--- config.mk ---
export PLATFORM = asap7
export DESIGN_NAME = column_frame_strobe_gen
export DESIGN_NICKNAME = d
export VERILOG_FILES = /design/src/rtl/cfg_frame_pkg.sv /design/src/rtl/frame_onehot_dec.sv /design/src/rtl/column_frame_strobe_gen.sv
export SDC_FILE = /design/constraint.sdc
export NUM_CORES = 1
export LEC_CHECK = 0
export BUFFER_PORTS_ARGS = -buffer_cell BUFx2_ASAP7_75t_R
export CORE_MARGIN = 1.5
export CORE_UTILIZATION = 52
export CORNER = BC
export DETAILED_ROUTE_END_ITERATION = 10
export PLACE_DENSITY = 0.88
export RECOVER_POWER = 25
export SETUP_SLACK_MARGIN = 40.0
export SYNTH_ARGS = -nofsm -noshare
export SYNTH_HDL_FRONTEND = slang
export SYNTH_SLANG_ARGS = --single-unit
--- constraint.sdc ---
# times in ps, capacitances in fF
create_clock -name CLK -period 175 [get_ports CLK]
set_clock_uncertainty 5 [all_clocks]
set_input_delay 8.75 -clock CLK [delete_from_list [all_inputs] [get_ports CLK]]
set_output_delay 8.75 -clock CLK [all_outputs]
set_load 3 [all_outputs]
--- src/rtl/cfg_frame_pkg.sv ---
// ============================================================================
// Module      : cfg_frame_pkg
// Description : Shared types and default geometry for column frame strobing.
// Revision    : 1.0 - initial release
// ============================================================================
`default_nettype none

package cfg_frame_pkg;

  typedef enum logic [1:0] {
    ST_IDLE   = 2'd0,
    ST_SETUP  = 2'd1,
    ST_STROBE = 2'd2,
    ST_HOLD   = 2'd3
  } strobe_state_t;

  localparam int c_default_frame_select_width = 5;
  localparam int c_default_frame_idx_width    = 5;
  localparam int c_default_max_frames_per_col = 20;

endpackage : cfg_frame_pkg

`default_nettype wire

--- src/rtl/frame_onehot_dec.sv ---
// ============================================================================
// Module      : frame_onehot_dec
// Description : Frame index to one-hot strobe decoder with range flag.
// Revision    : 1.0 - initial release
// ============================================================================
`default_nettype none

module frame_onehot_dec
  import cfg_frame_pkg::*;
#(
  parameter int FRAME_IDX_WIDTH    = c_default_frame_idx_width,
  parameter int MAX_FRAMES_PER_COL = c_default_max_frames_per_col
) (
  input  logic [FRAME_IDX_WIDTH-1:0]    i_frame,
  output logic [MAX_FRAMES_PER_COL-1:0] o_onehot,
  output logic                          o_in_range
);

  localparam logic [FRAME_IDX_WIDTH:0] c_frame_limit = (FRAME_IDX_WIDTH+1)'(MAX_FRAMES_PER_COL);

  // Out-of-range indices decode to all-zero, so the strobe can never be multi-hot.
  for (genvar i = 0; i < MAX_FRAMES_PER_COL; i++) begin : g_bit
    assign o_onehot[i] = (i_frame == FRAME_IDX_WIDTH'(i));
  end

  assign o_in_range = ({1'b0, i_frame} < c_frame_limit);

endmodule : frame_onehot_dec

`default_nettype wire

--- src/rtl/column_frame_strobe_gen.sv ---
// ============================================================================
// Module      : column_frame_strobe_gen
// Description : Per-column FrameStrobe generator with setup/strobe/hold timing.
// Revision    : 1.0 - initial release
// ============================================================================
`default_nettype none

module column_frame_strobe_gen
  import cfg_frame_pkg::*;
#(
  parameter int MAX_FRAMES_PER_COL = c_default_max_frames_per_col,
  parameter int FRAME_SELECT_WIDTH = c_default_frame_select_width,
  parameter int FRAME_IDX_WIDTH    = c_default_frame_idx_width,
  parameter int COL                = 0,
  parameter int SETUP_CYCLES       = 1,
  parameter int STROBE_CYCLES      = 2,
  parameter int HOLD_CYCLES        = 1
) (
  input  logic                          CLK,
  input  logic                          resetn,
  input  logic                          addr_valid,
  output logic                          addr_ready,
  input  logic [FRAME_SELECT_WIDTH-1:0] addr_col,
  input  logic [FRAME_IDX_WIDTH-1:0]    addr_frame,
  output logic [MAX_FRAMES_PER_COL-1:0] FrameStrobe,
  output logic                          busy,
  output logic                          err_range,
  input  logic                          err_clear
);

  localparam int c_max_ss  = (SETUP_CYCLES > STROBE_CYCLES) ? SETUP_CYCLES : STROBE_CYCLES;
  localparam int c_max_cyc = (c_max_ss > HOLD_CYCLES) ? c_max_ss : HOLD_CYCLES;
  localparam int c_cnt_w   = $clog2(c_max_cyc + 1);

  localparam logic [c_cnt_w-1:0] c_setup_ld  = c_cnt_w'((SETUP_CYCLES > 0) ? SETUP_CYCLES - 1 : 0);
  localparam logic [c_cnt_w-1:0] c_strobe_ld = c_cnt_w'(STROBE_CYCLES - 1);
  localparam logic [c_cnt_w-1:0] c_hold_ld   = c_cnt_w'((HOLD_CYCLES > 0) ? HOLD_CYCLES - 1 : 0);

  strobe_state_t                 r_state;
  logic [c_cnt_w-1:0]            r_cnt;
  logic [MAX_FRAMES_PER_COL-1:0] r_onehot;

  logic [MAX_FRAMES_PER_COL-1:0] w_onehot;
  logic                          w_in_range;
  logic                          w_accept;
  logic                          w_col_hit;

  frame_onehot_dec #(
    .FRAME_IDX_WIDTH    (FRAME_IDX_WIDTH),
    .MAX_FRAMES_PER_COL (MAX_FRAMES_PER_COL)
  ) u_dec (
    .i_frame    (addr_frame),
    .o_onehot   (w_onehot),
    .o_in_range (w_in_range)
  );

  assign w_accept  = addr_valid & addr_ready;
  assign w_col_hit = (addr_col == FRAME_SELECT_WIDTH'(COL));

  // Outputs are loaded alongside the state transition, so each one reflects
  // the state being entered and no addr_* path reaches FrameStrobe unregistered.
  always_ff @(posedge CLK or negedge resetn) begin
    if (!resetn) begin
      r_state     <= ST_IDLE;
      r_cnt       <= '0;
      r_onehot    <= '0;
      FrameStrobe <= '0;
      addr_ready  <= 1'b1;
      busy        <= 1'b0;
      err_range   <= 1'b0;
    end else begin
      if (err_clear) begin
        err_range <= 1'b0;
      end
      case (r_state)
        ST_IDLE: begin
          if (w_accept && w_col_hit) begin
            if (!w_in_range) begin
              err_range <= 1'b1;
            end else begin
              r_onehot   <= w_onehot;
              addr_ready <= 1'b0;
              busy       <= 1'b1;
              if (SETUP_CYCLES > 0) begin
                r_state <= ST_SETUP;
                r_cnt   <= c_setup_ld;
              end else begin
                r_state     <= ST_STROBE;
                r_cnt       <= c_strobe_ld;
                FrameStrobe <= w_onehot;
              end
            end
          end
        end
        ST_SETUP: begin
          if (r_cnt == '0) begin
            r_state     <= ST_STROBE;
            r_cnt       <= c_strobe_ld;
            FrameStrobe <= r_onehot;
          end else begin
            r_cnt <= r_cnt - 1'b1;
          end
        end
        ST_STROBE: begin
          if (r_cnt == '0) begin
            FrameStrobe <= '0;
            if (HOLD_CYCLES > 0) begin
              r_state <= ST_HOLD;
              r_cnt   <= c_hold_ld;
            end else begin
              r_state    <= ST_IDLE;
              addr_ready <= 1'b1;
              busy       <= 1'b0;
            end
          end else begin
            r_cnt <= r_cnt - 1'b1;
          end
        end
        ST_HOLD: begin
          if (r_cnt == '0) begin
            r_state    <= ST_IDLE;
            addr_ready <= 1'b1;
            busy       <= 1'b0;
          end else begin
            r_cnt <= r_cnt - 1'b1;
          end
        end
        default: begin
          r_state     <= ST_IDLE;
          FrameStrobe <= '0;
          addr_ready  <= 1'b1;
          busy        <= 1'b0;
        end
      endcase
    end
  end

endmodule : column_frame_strobe_gen

`default_nettype wire

# Yosys cells after proc, flatten, opt, wreduce, memory -nomap -nowiden
# Cells that the tools add are included.
word_totals:
  ff_bits: 47
  in_bits: 14
op_classes:
  n_reduce_logical: 12
  bitwise: 1
  n_mux: 27
  eq_ne: 28
  addsub: 1
  n_lt_le_gt_ge: 1
ops:
  columns: ["cell", "count"]
  rows:
  - ["$eq A5 B4 Y1 const B", 8]
  - ["$mux W20", 2]
  - ["$pmux W20 S2", 1]
  - ["$eq A5 B3 Y1 const B", 4]
  - ["$eq A5 B5 Y1 const B", 4]
  - ["$mux W2", 10]
  - ["$pmux W2 S4", 2]
  - ["$ne A2 B2 Y1 const B", 6]
  - ["$eq A5 B2 Y1 const B", 2]
  - ["$logic_not A5 Y1", 2]
  - ["$mux W1", 10]
  - ["$reduce_and A3 Y1", 3]
  - ["$eq A5 B1 Y1 const B", 1]
  - ["$lt A5 B5 Y1 const B", 1]
  - ["$reduce_and A5 Y1", 1]
  - ["$eq A2 B2 Y1 const B", 2]
  - ["$logic_not A2 Y1", 2]
  - ["$pmux W1 S2", 2]
  - ["$reduce_and A4 Y1", 1]
  - ["$reduce_bool A2 Y1", 2]
  - ["$eq A2 B1 Y1 const B", 1]
  - ["$sub A2 B1 Y2 const B", 1]
  - ["$and A1 B1 Y1", 1]
  - ["$logic_and A1 B1 Y1", 1]

# Logic depth before layout (Yosys ltp)
# Gate-level depths: netlist of run 1.
logic_depth:
  word_depth: 4
  ltp_mapped: 6
  mapped_depth_nobuf: 4

# By module
# Synthesis of run 1 repeated with hierarchy kept, for this count alone.
unflattened:
  hier_cells: 204
  hier_area_um2: 33.155
by_module_without_submodules:
  columns: ["mod", "instances", "area_per_inst_um2", "cells_each", "seq_area_each_um2"]
  rows:
  - ["column_frame_strobe_gen", 1, 29.524, 170, 17.817]
  - ["frame_onehot_dec", 1, 3.630, 34, 0.000]

# Worst setup path before layout of run 1
# No wires, ideal clock.
synth_path:
  kind: "reg2reg"
  startpoint: "register addr_ready"
  endpoint: "register busy"
  path_stages_with_launch: 6
  setup_slack_ps: -8.0
  required_time_ps: 155.3
  synth_period_minus_slack_ps: 183.0
  arrival_ps: 163.2
  setup_ps: 14.7
  path_cell_list: "DFFASRHQNx1 -> OR4x1 -> OR4x1 -> NOR3x1 -> BUFx2 -> AO21x1"
synth_between:
  elab_chain_cells: 4
synth_lines:
  columns: ["item", "line_no", "source"]
  rows:
  - ["start, declared", "column_frame_strobe_gen.sv:22", "output logic addr_ready,"]
  - ["start signal, assigned", "column_frame_strobe_gen.sv:68", "addr_ready <= 1'b1;"]
  - ["start signal, assigned", "column_frame_strobe_gen.sv:82", "addr_ready <= 1'b0;"]
  - ["start signal, assigned", "column_frame_strobe_gen.sv:112", "addr_ready <= 1'b1;"]
  - ["$and A1 B1 Y1", "column_frame_strobe_gen.sv:57", "assign w_accept = addr_valid & addr_ready;"]
  - ["$logic_and A1 B1 Y1", "column_frame_strobe_gen.sv:77", "if (w_accept && w_col_hit) begin"]
  - ["$ne A2 B2 Y1 (no source line)", null, null]
  - ["$reduce_and A4 Y1 (no source line)", null, null]
  - ["end signal, assigned", "column_frame_strobe_gen.sv:69", "busy <= 1'b0;"]
  - ["end signal, assigned", "column_frame_strobe_gen.sv:83", "busy <= 1'b1;"]
  - ["end signal, assigned", "column_frame_strobe_gen.sv:113", "busy <= 1'b0;"]
  - ["end, declared", "column_frame_strobe_gen.sv:26", "output logic busy,"]
# No other way between the ends.
# A chain may end at the register's enable or synchronous reset.

# Worst setup path in the final report of run 1
layout_path:
  startpoint: "register addr_ready"
  endpoint: "register r_onehot[9]"
layout_between:
  elab_chain_cells: 3
layout_lines:
  columns: ["item", "line_no", "source"]
  rows:
  - ["$and A1 B1 Y1", "column_frame_strobe_gen.sv:57", null]
  - ["$logic_and A1 B1 Y1", "column_frame_strobe_gen.sv:77", null]
  - ["$reduce_and A3 Y1 (no source line)", null, null]
  - ["end signal, assigned", "column_frame_strobe_gen.sv:81", "r_onehot <= w_onehot;"]
  - ["end, declared", "column_frame_strobe_gen.sv:41", "logic [MAX_FRAMES_PER_COL-1:0] r_onehot;"]
# No other way between the ends.

==> impl_metrics.toml, run 1 <==
[outcome]
status = "finished, violations left"
violations = "negative setup slack"

[timing]
finalHoldViolCount = 0
max_slew.worst_pin.slew_ps = 82.9
timing.final.crit_period_ps = 181
finalSetupViolCount = 21
setup_total_neg_slack_ps = -80.3
max_freq_mhz = 5530
setup_ws_ps = -5.90
setup_repair_after_global_routing_missed_its_margin = "true"
slew_headroom_pct = 74.1
drv_slew = 0
period_share_pct = 103

[clock_network]
cts_max_path_buffers = 2
cts_tree = "built"
tritoncts.num_buffers = 5
clock-sinks = 47
clock-root-buffer = "BUFx2"
clock_latency_ps = 43
htree_levels = 2
cts.reportedPaths.clkPinSlew_ps = 34

[setup_path]
worstPathMaxFanout = 9
crit_type = "reg -> reg"
end_kind = "flop"
required_time_of_the_worst_setup_path_ps = 202
cp_data_arrival_time_ps = 208
critical_path.startpoint_type = "flop"

[route]
dr_wl_m3_um = 397
viasPerCell = 6.23
detail_route.wirelength.m2_um = 232
drc_violations_left = 0
wl_m4_um = 96
totalWireLength_um = 751
drt.antenna.violating_nets = 0
drt_first_pass_iters = 4
drt_iter0_markers = 53
detailroute.via_count = 2712
wl_per_cell_um = 1.73

[yosys]
synth.ff_latch_count = 47
synthesis.area_um2 = 33.9
asyncSetResetFlopFracSynth_pct = 100
yosysWarningCount = 1
synth.lib_cells_used.distinct = 25
synth-seq-area-share_pct = 52.5
syn_avg_cell_area_um2 = 0.146
synth_cells = 233
postSynth.topFlopCell = "DFFASRHQNx1"

[floorplanning]
floorplan.initialDensity_pct = 53.9
fp-row-count = 29
die_area_um2 = 123
floorplan.io_pins = 37
floorplan.die.height_um = 11.1
die_w_um = 11.1
core-area_um2 = 63.0

[finish]
final_core_util_pct = 74.3
area_growth_syn_to_layout_pct = 37.9
n_fill_cell = 295
fin_area_um2 = 46.8
final_net_count = 390
share_of_layout_cells_above_drive_strength_1_pct = 36.1
antenna_cells = 0

[power]
report.power.total_mw = 1.68
power_per_cell_area_nw_per_um2 = 35900
internal_power_mw = 0.961
power.net_switching_mw = 0.717
power.leakage_nw = 25.9
power.switching_fraction_pct = 42.7
combinationalPowerShare_pct = 58.8
power.clock.fraction_pct = 11.2
peakVddDrop_mv = 12.2
pwr-share-seq_pct = 30.0

[place]
buffer_ports.inserted = 36
detailed_place.area_um2 = 40.6
hpwl_um = 454
detailedPlace.worstSlack_ps = 3.85
routabilityCongestion = 0.502

[grt]
grt_pass1_vias = 2436
pin_count_of_the_biggest_net_entering_global_routing = 28
first_pass_grt_wire_length_mm = 1.17
global_route.overflow_total = 0
global_route.usage.total_pct = 7.24

[flow_run]
cap_viol_max_count = 0

[worst_hold_path]
min_path_type = "in -> reg"
metal layers:
layer  track usage [%]  vias up  share of wire [%]
M3                16.1      219                 53
M2                14.8     1441                 31
M5                1.92        0                3.3
M4                2.12       32                 13
M1                   -     1020                  -
M6                   0        0                  0
M7                   0        -                  0
Yosys cell counts, types with 2 or more instances:
master	number	area, um^2
DFFASRHQNx1	47	17.8
INVx1	44	1.92
OAI21x1	30	3.50
OR3x1	25	2.19
AO21x1	13	1.14
BUFx2	13	0.948
OA21x2	12	1.22
AND3x1	10	0.875
OR4x1	8	0.816
OR5x1	6	0.700
AND4x1	4	0.408
NOR2x1	4	0.350
NAND2x1	3	0.262
AND2x2	2	0.175
BUFx6f	2	0.292
metrics by stage:
stage / instances / hold WS (ps)
4_1_cts: 413 / 0.437
2_1_floorplan: 279 / -22.0
5_1_grt: 435 / 2.25
3_5_place_dp: 372 / 11.5
3_3_place_gp: 372 / 11.2
6_report: 435 / 3.09
cell usage in the layout, fill, tap and decap left out, types with 2 or more instances in the layout:
cell type,count
DFFASRHQNx1,47
NAND2x1,2
OA21x2,12
BUFx6f,14
AND2x4,3
OAI21x1,30
BUFx3,37
INVx3,2
OR4x1,8
AND4x1,4
OR5x1,6
BUFx2,57
TIEHIx1,47
NOR2x1,3
INVx4,2
INVx1,42
OR3x1,25
AO21x1,13
AND3x1,10
area by class of cell:
type	instances	area [um^2]	share of cell area, %
tap	58	1.69	3.61
sequential	47	17.8	38.1
clock buffer	5	0.365	0.779
tie	47	2.06	4.39
clock inverter	3	0.233	0.498
multi-input combinational	128	13.6	29.1
timing repair buffer	103	9.07	19.4
inverter	44	1.98	4.24
critical path, stage by stage, from the launching register on:
cell	delay, ps
DFFASRHQNx1	51
OR4x1	26
OR4x1	31
NOR3x1	16
BUFx3	23
AO21x1	15
kinds of logic after synthesis:
group                  count (synthesis)  synth area share, %
AND/OR/NAND/NOR                       64                 18.0
buffers and inverters                 60                 9.58
AO/OA/AOI/OAI                         59                 18.9
flip-flops                            47                 52.5
XOR/XNOR                               2                0.945
other                                  1                0.129
registers in the layout (all words and copies together) (netlist names):
register / flops
r_onehot: 20
FrameStrobe: 20
err_range: 1
r_state: 2
busy: 1
r_cnt: 2
addr_ready: 1
timing repair:
item	CTS	global route
gates cloned	6	2
resized for setup	27	4
endpoints found under the setup margin	48	69
hold endpoints to repair	40	0
pin swaps	9	5
hold buffers	16	0
setup buffers	11	20
final timing paths:
check,start,to,depth (start not counted),slack [ps]
max,addr_ready,r_onehot[9],5,-6
max in group asynchronous,resetn,addr_ready,5,119
min in group asynchronous,resetn,r_cnt[1],5,10
min reg2reg,r_onehot[14],r_onehot[14],1,34
max reg2reg,addr_ready,r_onehot[9],5,-6
min,addr_frame[0],r_onehot[17],4,3
power groups by stage:
stage | Clock, mW | Sequential, mW | Combinational, mW
after floorplan | 0 | 0.518 | 0.564
after global placement | 0 | 0.517 | 0.693
after detailed placement | 0 | 0.520 | 0.703
after CTS | 0.188 | 0.511 | 0.895
after global routing | 0.198 | 0.508 | 1.03
final | 0.188 | 0.503 | 0.988
(Power assumes the default switching activity.)
==> inputs of run 2 (changes only) <==
--- a/config.mk
+++ b/config.mk
@@ -10,6 +10,7 @@
 export CORE_UTILIZATION = 52
 export CORNER = BC
 export DETAILED_ROUTE_END_ITERATION = 10
+export MAX_ROUTING_LAYER = M5
 export PLACE_DENSITY = 0.88
 export RECOVER_POWER = 25
 export SETUP_SLACK_MARGIN = 40.0
==> run 2 against run 1 <==
  * The flow still finishes with violations (negative setup slack)
  * Cell count decreased by 0.92%
  * Clock-buffer cell count increased by 1
  * Largest cell class unchanged
  * Largest power group unchanged
  * Critical path type unchanged
  * Register-to-register slack improved by 2 ps
  * Sequential cell count unchanged
  * Final area decreased by 0.53%
  * Power decreased by 3.0%
  * Fmax increased by 1.3%
  * First-iteration DRC count decreased by 3.8%
==> impl_metrics.toml, run 2 (same netlist as run 1, synthesis figures left out) <==
[setup_path]
cp-startpoint = "addr_ready"
cp_top_family = "simple AND/OR/NAND/NOR gates"
worst_r2r_endpoint = "r_onehot[16]"
worstReg2RegStart = "addr_ready"
worstPathBufferInverterCount = 1
cpMaxStageDelayCell = "DFFASRHQNx1"
required_time_of_the_worst_setup_path_ps = 198
crit_top_cell = "OR4x1"
r2r_cells = 5
cp_data_arrival_time_ps = 202
crit_type = "reg -> reg"
worstPathMaxFanout = 9
end_kind = "flop"
critical_path.startpoint_type = "flop"
regToRegSetupSlack_ps = -4
crit_path_cell_trace = "OR4x1 -> OR4x1 -> NOR3x1 -> BUFx6f -> AO21x1"
slowest_delay_ps = 51

[finish]
n_fill_cell = 291
area_growth_syn_to_layout_pct = 37.2
ff_latch_area_um2 = 17.8
layout.cells.most_common = "BUFx2"
most-common-layout-cells = "55 x BUFx2, 47 x DFFASRHQNx1, 47 x TIEHIx1"
final_net_count = 386
largestRegisters = "FrameStrobe x20, r_onehot x20"
layout.cells.non_filler = 431
antenna_cells = 0
share_of_layout_cells_above_drive_strength_1_pct = 35.4
multiInputGateArea_um2 = 13.2

[floorplanning]
floorplan.io_pins = 37
floorplan.initialDensity_pct = 53.9
fp-row-count = 29
floorplan.die.height_um = 11.1
die_w_um = 11.1
die_area_um2 = 123
core-area_um2 = 63.0

[timing]
max_freq_mhz = 5600
timing.final.crit_period_ps = 179
slew_headroom_pct = 74.7
worst_hold_slack_ps = 2.45
setup_ws_ps = -3.50
period_share_pct = 102
max_slew.worst_pin.slew_ps = 81.1
finalHoldViolCount = 0
drv_slew = 0
finalSetupViolCount = 9
setup_repair_after_global_routing_missed_its_margin = "true"

[route]
totalWireLength_um = 692
drt_iter0_markers = 51
drc_violations_left = 0
wl_per_cell_um = 1.61
viasPerCell = 6.04
drt_first_pass_iters = 4
detailroute.via_count = 2605
drt.antenna.violating_nets = 0

[outcome]
violations = "negative setup slack"
status = "finished, violations left"

[clock_network]
cts_tree = "built"
clock_latency_ps = 42
tritoncts.num_buffers = 5
clock-sinks = 47
cts.reportedPaths.clkPinSlew_ps = 32
clock-root-buffer = "BUFx2"
cts_max_path_buffers = 2
htree_levels = 2

[grt]
global_route.overflow_total = 0
global_route.usage.total_pct = 9.16
pin_count_of_the_biggest_net_entering_global_routing = 28
first_pass_grt_wire_length_mm = 1.13
grt_pass1_vias = 2377

[worst_hold_path]
hold_path_startpoint = "addr_col[1]"
min_delay_worst_endpoint = "err_range"
min_path_type = "in -> reg"
holdPathStages = 5

[place]
dpl.cell_count = 372
hpwl_um = 455
buffer_ports.inserted = 36
routabilityCongestion = 0.552

[power]
power.switching_fraction_pct = 42.2
power.net_switching_mw = 0.687
internal_power_mw = 0.941
power.leakage_nw = 26.0
peakVddDrop_mv = 13.7
power.clock.fraction_pct = 11.3
pwr-share-seq_pct = 30.4
power_per_cell_area_nw_per_um2 = 35000
combinationalPowerShare_pct = 58.3

[flow_run]
cap_viol_max_count = 0
[run 2: changes by cell type in the layout (fill, tap and decap cells not counted), sizes merged]
cell,change
AND2,-3
INV,-1
[run 2: per-layer routing]
| layer | vias up | routed length, um | track usage, % |
|---|---|---|---|
| M1 | 1009 | - | - |
| M2 | 1407 | 233 | 15.0 |
| M3 | 163 | 364 | 14.9 |
| M4 | 26 | 73 | 2.16 |
| M5 | 0 | 21 | 2.13 |
| M6 | 0 | 0 | - |
| M7 | - | 0 | - |
[run 2: layout make-up]
class,count,share of cell area [%]
clock buffer,6,0.939
clock inverter,2,0.313
inverter,44,4.16
multi-input combinational,125,28.4
sequential,47,38.3
tap,58,3.63
tie,47,4.41
timing repair buffer,102,19.9
[run 2: stage by stage]
stage	cell area [um^2]	setup WS [ps]	power (mW)	utilization (%)	TNS [ps]
6_report	46.6	-3.50	1.63	73.9	-16.7
5_1_grt	46.6	-7.80	1.68	73.9	-100
4_1_cts	44.2	-0.672	1.51	70.1	-0.672
3_5_place_dp	40.6	2.83	1.23	64.5	0
3_3_place_gp	40.6	5.66	1.21	64.5	0
2_1_floorplan	36.1	2.63	1.08	-	0
[run 2: timing repair]
action / CTS / global route
pin swaps: 8 / 6
cloned: 5 / 0
endpoints found under the hold margin: 32 / 0
endpoints found under the setup margin: 48 / 67
gates resized for setup: 19 / 12
setup buffers: 10 / 22
hold buffers: 14 / 0
[run 2: how the worst max path moves through the flow]
stage	end	slack (ps)	depth (start not counted)
floorplan	r_onehot[10]	3	5
global placement	r_onehot[16]	6	5
detailed placement	r_onehot[16]	3	5
CTS	busy	-0.7	5
global route	r_onehot[18]	-8	5
finish	r_onehot[16]	-4	5
[run 2: worst register-to-register path: cells and delay by family (launching register included)]
family | cells | stage delay [ps]
buffers and inverters | 1 | 18
AND/OR/NAND/NOR | 3 | 72
flip-flops | 1 | 51
AO/OA/AOI/OAI | 1 | 19
[run 2: power groups by stage]
stage	registers, mW	clock network, mW	logic, mW
after floorplan	0.518	0	0.564
after global placement	0.517	0	0.693
after detailed placement	0.520	0	0.705
after CTS	0.509	0.183	0.817
after global routing	0.500	0.194	0.988
final	0.495	0.184	0.949
